### config.mk
export PLATFORM = asap7
export DESIGN_NAME = ddr_cmd_arbiter
export DESIGN_NICKNAME = d
export VERILOG_FILES = /design/src/rtl/ddr_cmd_arbiter.sv
export SDC_FILE = /design/constraint.sdc
export NUM_CORES = 1
export LEC_CHECK = 0
export ABC_AREA = 1
export ABC_CLOCK_PERIOD_IN_PS = 770
export BUFFER_PORTS_ARGS = -buffer_cell BUFx4_ASAP7_75t_R
export CAP_MARGIN = 20
export CORE_MARGIN = 0.75
export CORE_UTILIZATION = 53
export CORNER = TC
export DETAILED_ROUTE_END_ITERATION = 7
export PLACE_DENSITY = 0.95
export RECOVER_POWER = 100
export SKIP_LAST_GASP = 1
export SYNTH_ARGS = -nofsm -noshare
export SYNTH_HDL_FRONTEND = slang
export SYNTH_SLANG_ARGS = --single-unit
### constraint.sdc
# times in ps, capacitances in fF
create_clock -name ACLK -period 770 [get_ports ACLK]
set_input_delay 77 -clock ACLK [delete_from_list [all_inputs] [get_ports ACLK]]
set_output_delay 77 -clock ACLK [all_outputs]
set_load 0.5 [all_outputs]
### src/rtl/ddr_cmd_arbiter.sv
// Round-robin arbiter sharing one DDR subsystem command/data port between NREQ burst requesters.
// Grant is combinational in IDLE; write beats pass straight through; read beats return one cycle later.
module ddr_cmd_arbiter #(
   parameter int NREQ      = 2,
   parameter int BURST_LEN = 4,
   parameter int TIMEOUT   = 64
) (
   input  logic                ACLK,
   input  logic                ARESETn,
   input  logic [NREQ-1:0]     req,
   input  logic [NREQ-1:0]     req_we,
   input  logic [NREQ*32-1:0]  req_addr,
   output logic [NREQ-1:0]     gnt,
   input  logic [NREQ*32-1:0]  wr_data,
   input  logic [NREQ*4-1:0]   wr_strb,
   input  logic [NREQ-1:0]     wr_valid,
   output logic [NREQ-1:0]     wr_ready,
   output logic [31:0]         rd_data,
   output logic [NREQ-1:0]     rd_valid,
   output logic [NREQ-1:0]     done,
   output logic                err,
   output logic [2:0]          icmd,
   output logic [31:0]         iaddr,
   output logic [31:0]         data_in,
   output logic [3:0]          dmsel,
   output logic                datain_valid,
   input  logic                busy,
   input  logic [31:0]         dataout,
   input  logic                dataout_valid
);
   localparam int OW = (NREQ > 1) ? $clog2(NREQ) : 1;
   localparam int BW = (BURST_LEN > 1) ? $clog2(BURST_LEN) : 1;
   localparam int TW = (TIMEOUT > 1) ? $clog2(TIMEOUT) : 1;

   typedef enum logic [2:0] {S_IDLE, S_CMD, S_WDATA, S_RDATA, S_DONE} state_t;

   state_t          state_q, state_d;
   logic [OW-1:0]   owner_q, owner_d, ptr_q, ptr_d, pick, cand;
   logic            we_q, we_d, err_q, err_d, found;
   logic [31:0]     addr_q, addr_d, rd_data_q, rd_data_d;
   logic [BW-1:0]   beat_q, beat_d;
   logic [TW-1:0]   to_q, to_d;
   logic [NREQ-1:0] rd_valid_q, rd_valid_d, own_oh, pick_oh;
   logic            wr_xfer, grant;

   // Search starts at the pointer left by the previous burst's DONE, wrapping.
   always_comb begin
      pick  = '0;
      cand  = '0;
      found = 1'b0;
      for (int i = 0; i < NREQ; i++) begin
         cand = OW'((int'(ptr_q) + i) % NREQ);
         if (!found && req[cand]) begin
            found = 1'b1;
            pick  = cand;
         end
      end
   end

   assign own_oh  = {{(NREQ-1){1'b0}}, 1'b1} << owner_q;
   assign pick_oh = {{(NREQ-1){1'b0}}, 1'b1} << pick;
   assign wr_xfer = (state_q == S_WDATA) && wr_valid[owner_q];
   assign grant   = (state_q == S_IDLE) && ARESETn && !busy && found;

   always_comb begin
      state_d    = state_q;
      owner_d    = owner_q;
      ptr_d      = ptr_q;
      we_d       = we_q;
      addr_d     = addr_q;
      err_d      = err_q;
      beat_d     = beat_q;
      to_d       = to_q;
      rd_data_d  = rd_data_q;
      rd_valid_d = '0;
      case (state_q)
         S_IDLE: begin
            if (grant) begin
               owner_d = pick;
               we_d    = req_we[pick];
               addr_d  = req_addr[pick*32 +: 32];
               err_d   = 1'b0;
               state_d = S_CMD;
            end
         end
         S_CMD: begin
            beat_d  = '0;
            to_d    = '0;
            state_d = we_q ? S_WDATA : S_RDATA;
         end
         S_WDATA: begin
            if (wr_xfer) begin
               if (beat_q == BW'(BURST_LEN - 1)) state_d = S_DONE;
               else                              beat_d  = beat_q + 1'b1;
            end
         end
         S_RDATA: begin
            if (dataout_valid) begin
               rd_data_d  = dataout;
               rd_valid_d = own_oh;
               to_d       = '0;
               if (beat_q == BW'(BURST_LEN - 1)) state_d = S_DONE;
               else                              beat_d  = beat_q + 1'b1;
            end else if (to_q == TW'(TIMEOUT - 1)) begin
               // This is the TIMEOUT-th consecutive beat-less cycle.
               err_d   = 1'b1;
               state_d = S_DONE;
            end else begin
               to_d = to_q + 1'b1;
            end
         end
         S_DONE: begin
            ptr_d   = (owner_q == OW'(NREQ - 1)) ? '0 : owner_q + 1'b1;
            state_d = S_IDLE;
         end
         default: state_d = S_IDLE;
      endcase
   end

   always_ff @(posedge ACLK or negedge ARESETn) begin
      if (!ARESETn) begin
         state_q    <= S_IDLE;
         owner_q    <= '0;
         ptr_q      <= '0;
         we_q       <= 1'b0;
         addr_q     <= '0;
         err_q      <= 1'b0;
         beat_q     <= '0;
         to_q       <= '0;
         rd_data_q  <= '0;
         rd_valid_q <= '0;
      end else begin
         state_q    <= state_d;
         owner_q    <= owner_d;
         ptr_q      <= ptr_d;
         we_q       <= we_d;
         addr_q     <= addr_d;
         err_q      <= err_d;
         beat_q     <= beat_d;
         to_q       <= to_d;
         rd_data_q  <= rd_data_d;
         rd_valid_q <= rd_valid_d;
      end
   end

   assign gnt          = grant ? pick_oh : '0;
   assign wr_ready     = (state_q == S_WDATA) ? own_oh : '0;
   assign datain_valid = wr_xfer;
   assign data_in      = wr_xfer ? wr_data[owner_q*32 +: 32] : '0;
   assign dmsel        = wr_xfer ? wr_strb[owner_q*4 +: 4] : '0;
   assign icmd         = (state_q == S_CMD) ? (we_q ? 3'd1 : 3'd0) : 3'd4;
   assign iaddr        = (state_q == S_CMD) ? addr_q : '0;
   assign rd_data      = rd_data_q;
   assign rd_valid     = rd_valid_q;
   assign done         = (state_q == S_DONE) ? own_oh : '0;
   assign err          = (state_q == S_DONE) && err_q;
endmodule

==> impl_metrics.csv, run 1 <==
group,metric,value,unit
cells_and_area,finalCoreUtilization,75.4,%
status,violations,"capacitance limit, slew limit",
floorplanning,die_x,13.8,um
global_routing,gr-total-overflow,0,
global_routing,grt_max_degree,66,
cells_and_area,diodes,0,
synth,syn_area,80.6,um^2
synth,ys_warn_count,1,
status,status,"finished, violations left",
timing,slew_viol_final,100,
global_routing,grtUsagem3,21.9,%
timing,fin_crit_sh,76.0,%
setup_path,critPathTopFamily,"buffers and inverters",
setup_path,crit_fanout,39,
floorplanning,die_h,13.8,um
floorplanning,die_area,191,um^2
timing,period_needed,585,ps
routing,wl_per_cell,1.68,um
synth,synth_seq_cells,81,
synth,synth_seq_area_share,38.1,%
clock_tree,clockRootBuffer,"BUFx4",
routing,first_pass_iters,3,
placement,port_buffers,289,
clock_tree,htree_levels,3,
global_routing,busiest_layer,"M2",
cells_and_area,fillers,791,
setup_path,worstPathArrival,508,ps
synth,syn_avg_cell_area,0.126,um^2
hold_path,hold_path.class,"in -> async",
timing,rsz0062_at_grt,"false",
global_routing,grt_use_m2,24.6,%
clock_tree,cts_buffers,9,
clock_tree,clk_latency,63,ps
routing,routed-via-count,6427,
clock_tree,cts.clk_slew.worst_paths,26,ps
clock_tree,holdBufCountCts,0,
setup_path,cp_common_cell,"NOR2x1",
placement,place_hpwl,1.47,mm
timing,max_slew_margin,-77.5,%
setup_path,crit_required,693,ps
global_routing,use_m4,6.69,%
cells_and_area,layout-drive-gt1-share,49.0,%
routing,dr.first_iter.drc_count,157,
setup_path,critPathSlowestCell,"NOR2x1",
floorplanning,num_rows,45,
cells_and_area,syn2layout_area_growth,39.9,%
floorplanning,start_util,53.9,%
power,p_leak,93.9,nW
placement,pre_cts_ws,307,ps
global_routing,grt_pass1_wl,2.92,mm
setup_path,r2r_cells,4,
setup_path,critical_path.max_stage_delay,116,ps
routing,ant_nets,0,
synth,syn_inst,639,
setup_path,cp.depth,8,
clock_tree,cts_tree,"built",
power,ir_drop,1.86,mV
synth,ys_types,30,
synth,synthArstFlopShare,100,%
setup_path,worst-path-buf-inv,4,
floorplanning,io_pins,291,
clock_tree,cts_setup_buffers,0,
flow_run,drv_cap,1,
placement,place.gp.congestion,0.596,
timing,finalWorstSetupSlack,185,ps
routing,drt-total-wl,1.82,mm
clock_tree,ctsResizeCount,0,
global_routing,grtUsageTotal,11.6,%
timing,setup_viol,0,
routing,route.detailed.drc,0,
timing,hold_viol_final,0,
cells_and_area,fin_nets,1162,
setup_path,critical_path_class,"in -> out",
power,power_per_cell_area,6980,nW/um^2
timing,hold_slack,34.1,ps
clock_tree,clockBufferDepth,2,
placement,dpl_cell_area,112,um^2
global_routing,grt_pass1_vias,6208,
setup_path,critPathLaunchType,"input pin",
timing,worst_pin_slew,568,ps
timing,fmax,1710,MHz
synth,synth_top_flop_cell,"DFFASRHQNx1",
timing,final.setup_skew,3.62,ps
timing,setup_tns,0,ps
setup_path,critPathCaptureType,"primary output",
setup_path,crit_chain,"BUFx2 -> INVx1 -> NOR2x1 -> OAI21x1 -> NOR2x1 -> INVx5 -> NOR2x1 -> BUFx4",
cells_and_area,stdcell_area,113,um^2
clock_tree,clock-sinks,81,
floorplanning,coreArea,150,um^2
routing,vias_per_cell,5.96,
registers in the layout, summed over array words and instances (netlist names):
register	count
rd_data	32
to_q	6
beat_q	2
addr_q	32
state_q	3
err_q	1
ptr_q	1
we_q	1
owner_q	1
rd_valid	2
synthesized netlist by cell type, types with 4 or more instances:
cell         number  area, um^2
AO21x2           18        1.84
NAND2x2           4       0.583
NAND2x1          55        4.81
OA21x2           36        3.67
BUFx12f           7        1.84
BUFx3            12        1.05
DFFASRHQNx1      81        30.7
OR2x2            33        2.89
NOR2x2            7        1.02
OAI21x1          41        4.78
INVx1            83        3.63
AND2x2           75        6.56
BUFx6f            5       0.729
AOI21x1           6       0.700
AO21x1           53        4.64
BUFx2            15        1.09
OR3x1             4       0.350
NOR2x1           85        7.44
power breakdown:
part / switching [W] / internal [W]
logic: 0.000199 / 0.000265
clock network: 0.0000434 / 0.0000304
registers: 0.0000467 / 0.000202
path summary, 6_finish.rpt:
check	endpoint	slack [ps]	start
worst max-delay path	gnt[1]	185	ARESETn
worst min-delay path	addr_q[22]	34	ARESETn
worst max register to register	rd_data[21]	263	state_q[0]
worst min register to register	ptr_q	59	ptr_q
max in group asynchronous	rd_valid[1]	557	ARESETn
min in group ACLK	rd_data[5]	38	dataout[5]
layer usage:
layer,wire length [um],up-vias
M6,0,0
M4,310,123
M1,-,2568
M5,97,0
M2,588,3203
M7,0,-
M3,819,533
cell type report:
class	instances	area [um^2]	share of cell area [%]
clock buffer	12	1.24	1.10
clock inverter	4	0.335	0.297
inverter	88	3.98	3.53
multi-input combinational	429	40.6	36.0
sequential	81	30.7	27.2
tap	90	2.62	2.33
tie	82	3.59	3.18
timing repair buffer	293	29.8	26.4
metrics by stage:
step / std cells / total power, W
2_1_floorplan: 719 / 0.000590
3_3_place_gp: 1063 / 0.000712
3_5_place_dp: 1063 / 0.000719
4_1_cts: 1079 / 0.000791
5_1_grt: 1079 / 0.000819
6_report: 1079 / 0.000787
cell families after synthesis:
kind of cell	after synthesis	share of synthesized area, %
AO/OA/AOI/OAI	155	19.5
AND/OR/NAND/NOR	274	31.4
buffers and inverters	127	10.8
flip-flops	81	38.1
other	2	0.109
layout by cell type, fill, tap and decap left out, drive strengths merged, types with 33 or more instances in the layout:
master     Yosys  layout
AND2          77      77
AO21          71      71
BUF           39     305
DFFASRHQN     81      81
OAI21         41      41
NAND2         59      59
OR2           33      33
INV           88      92
OA21          36      36
TIEHI          1      81
NOR2          92      92
No activity file was read; power rests on OpenSTA's default activity.
==> inputs of run 2 (changes only) <==
--- a/config.mk
+++ b/config.mk
@@ -5,15 +5,15 @@
 export SDC_FILE = /design/constraint.sdc
 export NUM_CORES = 1
 export LEC_CHECK = 0
-export ABC_AREA = 1
-export ABC_CLOCK_PERIOD_IN_PS = 770
+export ABC_AREA = 0
+export ABC_CLOCK_PERIOD_IN_PS = 490
 export BUFFER_PORTS_ARGS = -buffer_cell BUFx4_ASAP7_75t_R
 export CAP_MARGIN = 20
 export CORE_MARGIN = 0.75
-export CORE_UTILIZATION = 53
+export CORE_UTILIZATION = 42
 export CORNER = TC
 export DETAILED_ROUTE_END_ITERATION = 7
-export PLACE_DENSITY = 0.95
+export PLACE_DENSITY = 0.86
 export RECOVER_POWER = 100
 export SKIP_LAST_GASP = 1
 export SYNTH_ARGS = -nofsm -noshare
==> constraint.sdc (replaced) <==
# times in ps, capacitances in fF
create_clock -name ACLK -period 490 [get_ports ACLK]
set_input_delay 49 -clock ACLK [delete_from_list [all_inputs] [get_ports ACLK]]
set_output_delay 49 -clock ACLK [all_outputs]
set_load 0.5 [all_outputs]
==> run 2 against run 1 <==
- the flow now finishes without violations
- synthesized cell count down 21%
- count of clock-buffer cells in the layout up 1
- total power is 36% higher
- register-to-register slack worse by 120 ps
==> impl_metrics.csv, run 2 <==
group,metric,value,unit
timing,setup_viol,0,
clock_tree,cts_setup_buffers,0,
timing,slew_viol_final,0,
synth,yosys.area_share.xor_xnor,0,%
floorplanning,coreArea,157,um^2
timing,fin_crit_sh,92.6,%
floorplanning,start_util,43.0,%
synth,syn_inst,506,
power,combPwrFrac,56.1,%
setup_path,worst-path-buf-inv,3,
setup_path,worstPathArrival,405,ps
synth,synthArstFlopShare,100,%
clock_tree,cts_buffers,9,
floorplanning,io_pins,291,
routing,first_pass_iters,4,
timing,period_needed,454,ps
cells_and_area,finalCoreUtilization,65.6,%
floorplanning,die_area,201,um^2
setup_path,crit_fanout,38,
routing,routed-via-count,5985,
timing,final.setup_skew,4.12,ps
setup_path,critPathLaunchType,"input pin",
setup_path,crit_chain,"BUFx2 -> BUFx2 -> OA211x2 -> NAND2x1 -> NOR2x1 -> BUFx4",
synth,ys_warn_count,1,
synth,synth_fa_ha_area_share,0,%
setup_path,critical_path.max_stage_delay,86,ps
setup_path,critPathTopFamily,"buffers and inverters",
placement,place.gp.congestion,0.622,
power,ir_drop,2.44,mV
synth,synth_seq_area_share,45.5,%
cells_and_area,diodes,0,
clock_tree,htree_levels,3,
global_routing,grtUsageTotal,11.0,%
global_routing,gr-total-overflow,0,
synth,post-synth-top-count-cell,"AND2x2",
synth,synth-compound-area-share,22.0,%
power,power_per_cell_area,10400,nW/um^2
timing,rsz0062_at_grt,"false",
setup_path,cp_common_cell,"BUFx2",
power,switchingPower,0.000346,W
placement,port_buffers,289,
synth,synth_seq_cells,81,
floorplanning,num_rows,46,
power,power.share.sequential,32.7,%
synth,ys_types,29,
routing,route.detailed.drc,0,
global_routing,grt_max_degree,46,
routing,ant_nets,0,
placement,place_hpwl,1.42,mm
clock_tree,clock-sinks,81,
synth,synth_top_flop_cell,"DFFASRHQNx1",
cells_and_area,fin_nets,1039,
clock_tree,clockBufferDepth,2,
clock_tree,clk_latency,64,ps
power,p_leak,88.7,nW
status,status,"finished, final reports clean",
synth,yosysTopAreaCell,"DFFASRHQNx1",
hold_path,hold_path.class,"in -> reg",
cells_and_area,syn2layout_area_growth,52.4,%
flow_run,drv_cap,0,
global_routing,grt_pass1_vias,5779,
setup_path,critPathSlowestCell,"NOR2x1",
timing,worst_pin_slew,251,ps
synth,syn_avg_cell_area,0.133,um^2
clock_tree,clockRootBuffer,"BUFx4",
synth,synth_top_area_share,45.5,%
clock_tree,cts.clk_slew.worst_paths,25,ps
floorplanning,die_x,14.2,um
routing,drt-total-wl,1.80,mm
floorplanning,die_h,14.2,um
routing,wl_per_cell,1.88,um
power,p_clk_share,11.2,%
timing,fmax,2200,MHz
setup_path,crit_required,441,ps
setup_path,critPathCaptureType,"primary output",
timing,max_slew_margin,21.6,%
power,swShare,32.4,%
power,p_int,0.000724,W
setup_path,ff2ff_setup_slack,144,ps
setup_path,critical_path_class,"in -> out",
cells_and_area,layout_common_cells,"297 x BUFx4, 109 x AND2x2, 83 x INVx1",
synth,synthSimpleGateAreaFrac,23.2,%
synth,synth_common_cells,"109 x AND2x2, 83 x INVx1, 81 x DFFASRHQNx1, 78 x AO21x1, 42 x NOR2x1",
global_routing,grt_pass1_wl,2.78,mm
cells_and_area,layout-drive-gt1-share,53.9,%
clock_tree,cts_tree,"built",
routing,dr.first_iter.drc_count,158,
timing,hold_viol_final,0,
routing,vias_per_cell,6.25,
synth,synth_comb_area_leader,"simple AND/OR/NAND/NOR gates",
synth,syn_area,67.5,um^2
timing,setup_tns,0,ps
synth,synth_area_leaders,"DFFASRHQNx1 45%, AND2x2 14%, AO21x1 10%",
cells_and_area,layout_commonest_cell,"BUFx4",
==> run 2: stage by stage <==
| stage | instances | total power, W | area (um^2) | hold slack [ps] | setup WS, ps |
|---|---|---|---|---|---|
| global placement | 941 | 0.000953 | 101 | 58.0 | 125 |
| finish | 957 | 0.00107 | 103 | 8.91 | 36.1 |
| floorplan | 586 | 0.000752 | 71.0 | 27.8 | 212 |
| CTS | 957 | 0.00108 | 103 | 6.74 | 45.1 |
| detailed placement | 941 | 0.000959 | 101 | 59.3 | 118 |
| global route | 957 | 0.00111 | 103 | 3.62 | 19.8 |
==> run 2: layout make-up <==
type | instances | area (um^2)
clock buffers | 13 | 1.52
clock inverters | 2 | 0.146
fillers | 830 | 54.0
inverters | 83 | 3.63
multi-input cells | 305 | 30.3
flip-flops and latches | 81 | 30.7
well taps | 92 | 2.68
tie cells | 82 | 3.59
repair buffers | 299 | 30.3
==> run 2: path summary, 6_finish.rpt <==
path	start	depth (start not counted)	end
max in group asynchronous	ARESETn	3	rd_data[19]
min in group asynchronous	ARESETn	2	addr_q[17]
max reg2reg	state_q[1]	4	addr_q[14]
min reg2reg	to_q[5]	1	to_q[5]
max	ARESETn	6	gnt[1]
min	dataout[3]	2	rd_data[3]
==> run 2: cell families (layout without fill, tap and decap cells) <==
logic type | count (synthesis) | count (layout)
AO/OA/AOI/OAI | 129 | 129
buffers and inverters | 118 | 397
flip-flops | 81 | 81
other | 2 | 82
AND/OR/NAND/NOR | 176 | 176
==> run 2: per-layer routing <==
metal	GRT usage [%]	share of wire [%]	vias to the layer above	routed length, um
M3	19.8	43	514	767
M4	7.36	16	191	286
M5	5.64	9.2	0	165
M7	0	0	-	0
M1	-	-	2292	-
M6	0	0	0	0
M2	22.1	32	2988	580
==> run 2: what timing repair did <==
action                    CTS  global route
hold buffers                1             0
gates resized for setup     0             0
hold endpoints to repair   21             0
==> run 2: power groups by stage <==
stage / Clock [W] / Combinational (W) / Sequential [W]
3_3_place_gp: 0 / 0.000599 / 0.000355
4_1_cts: 0.000123 / 0.000604 / 0.000351
2_1_floorplan: 0 / 0.000404 / 0.000348
6_report: 0.000120 / 0.000600 / 0.000350
5_1_grt: 0.000129 / 0.000628 / 0.000355
3_5_place_dp: 0 / 0.000603 / 0.000356
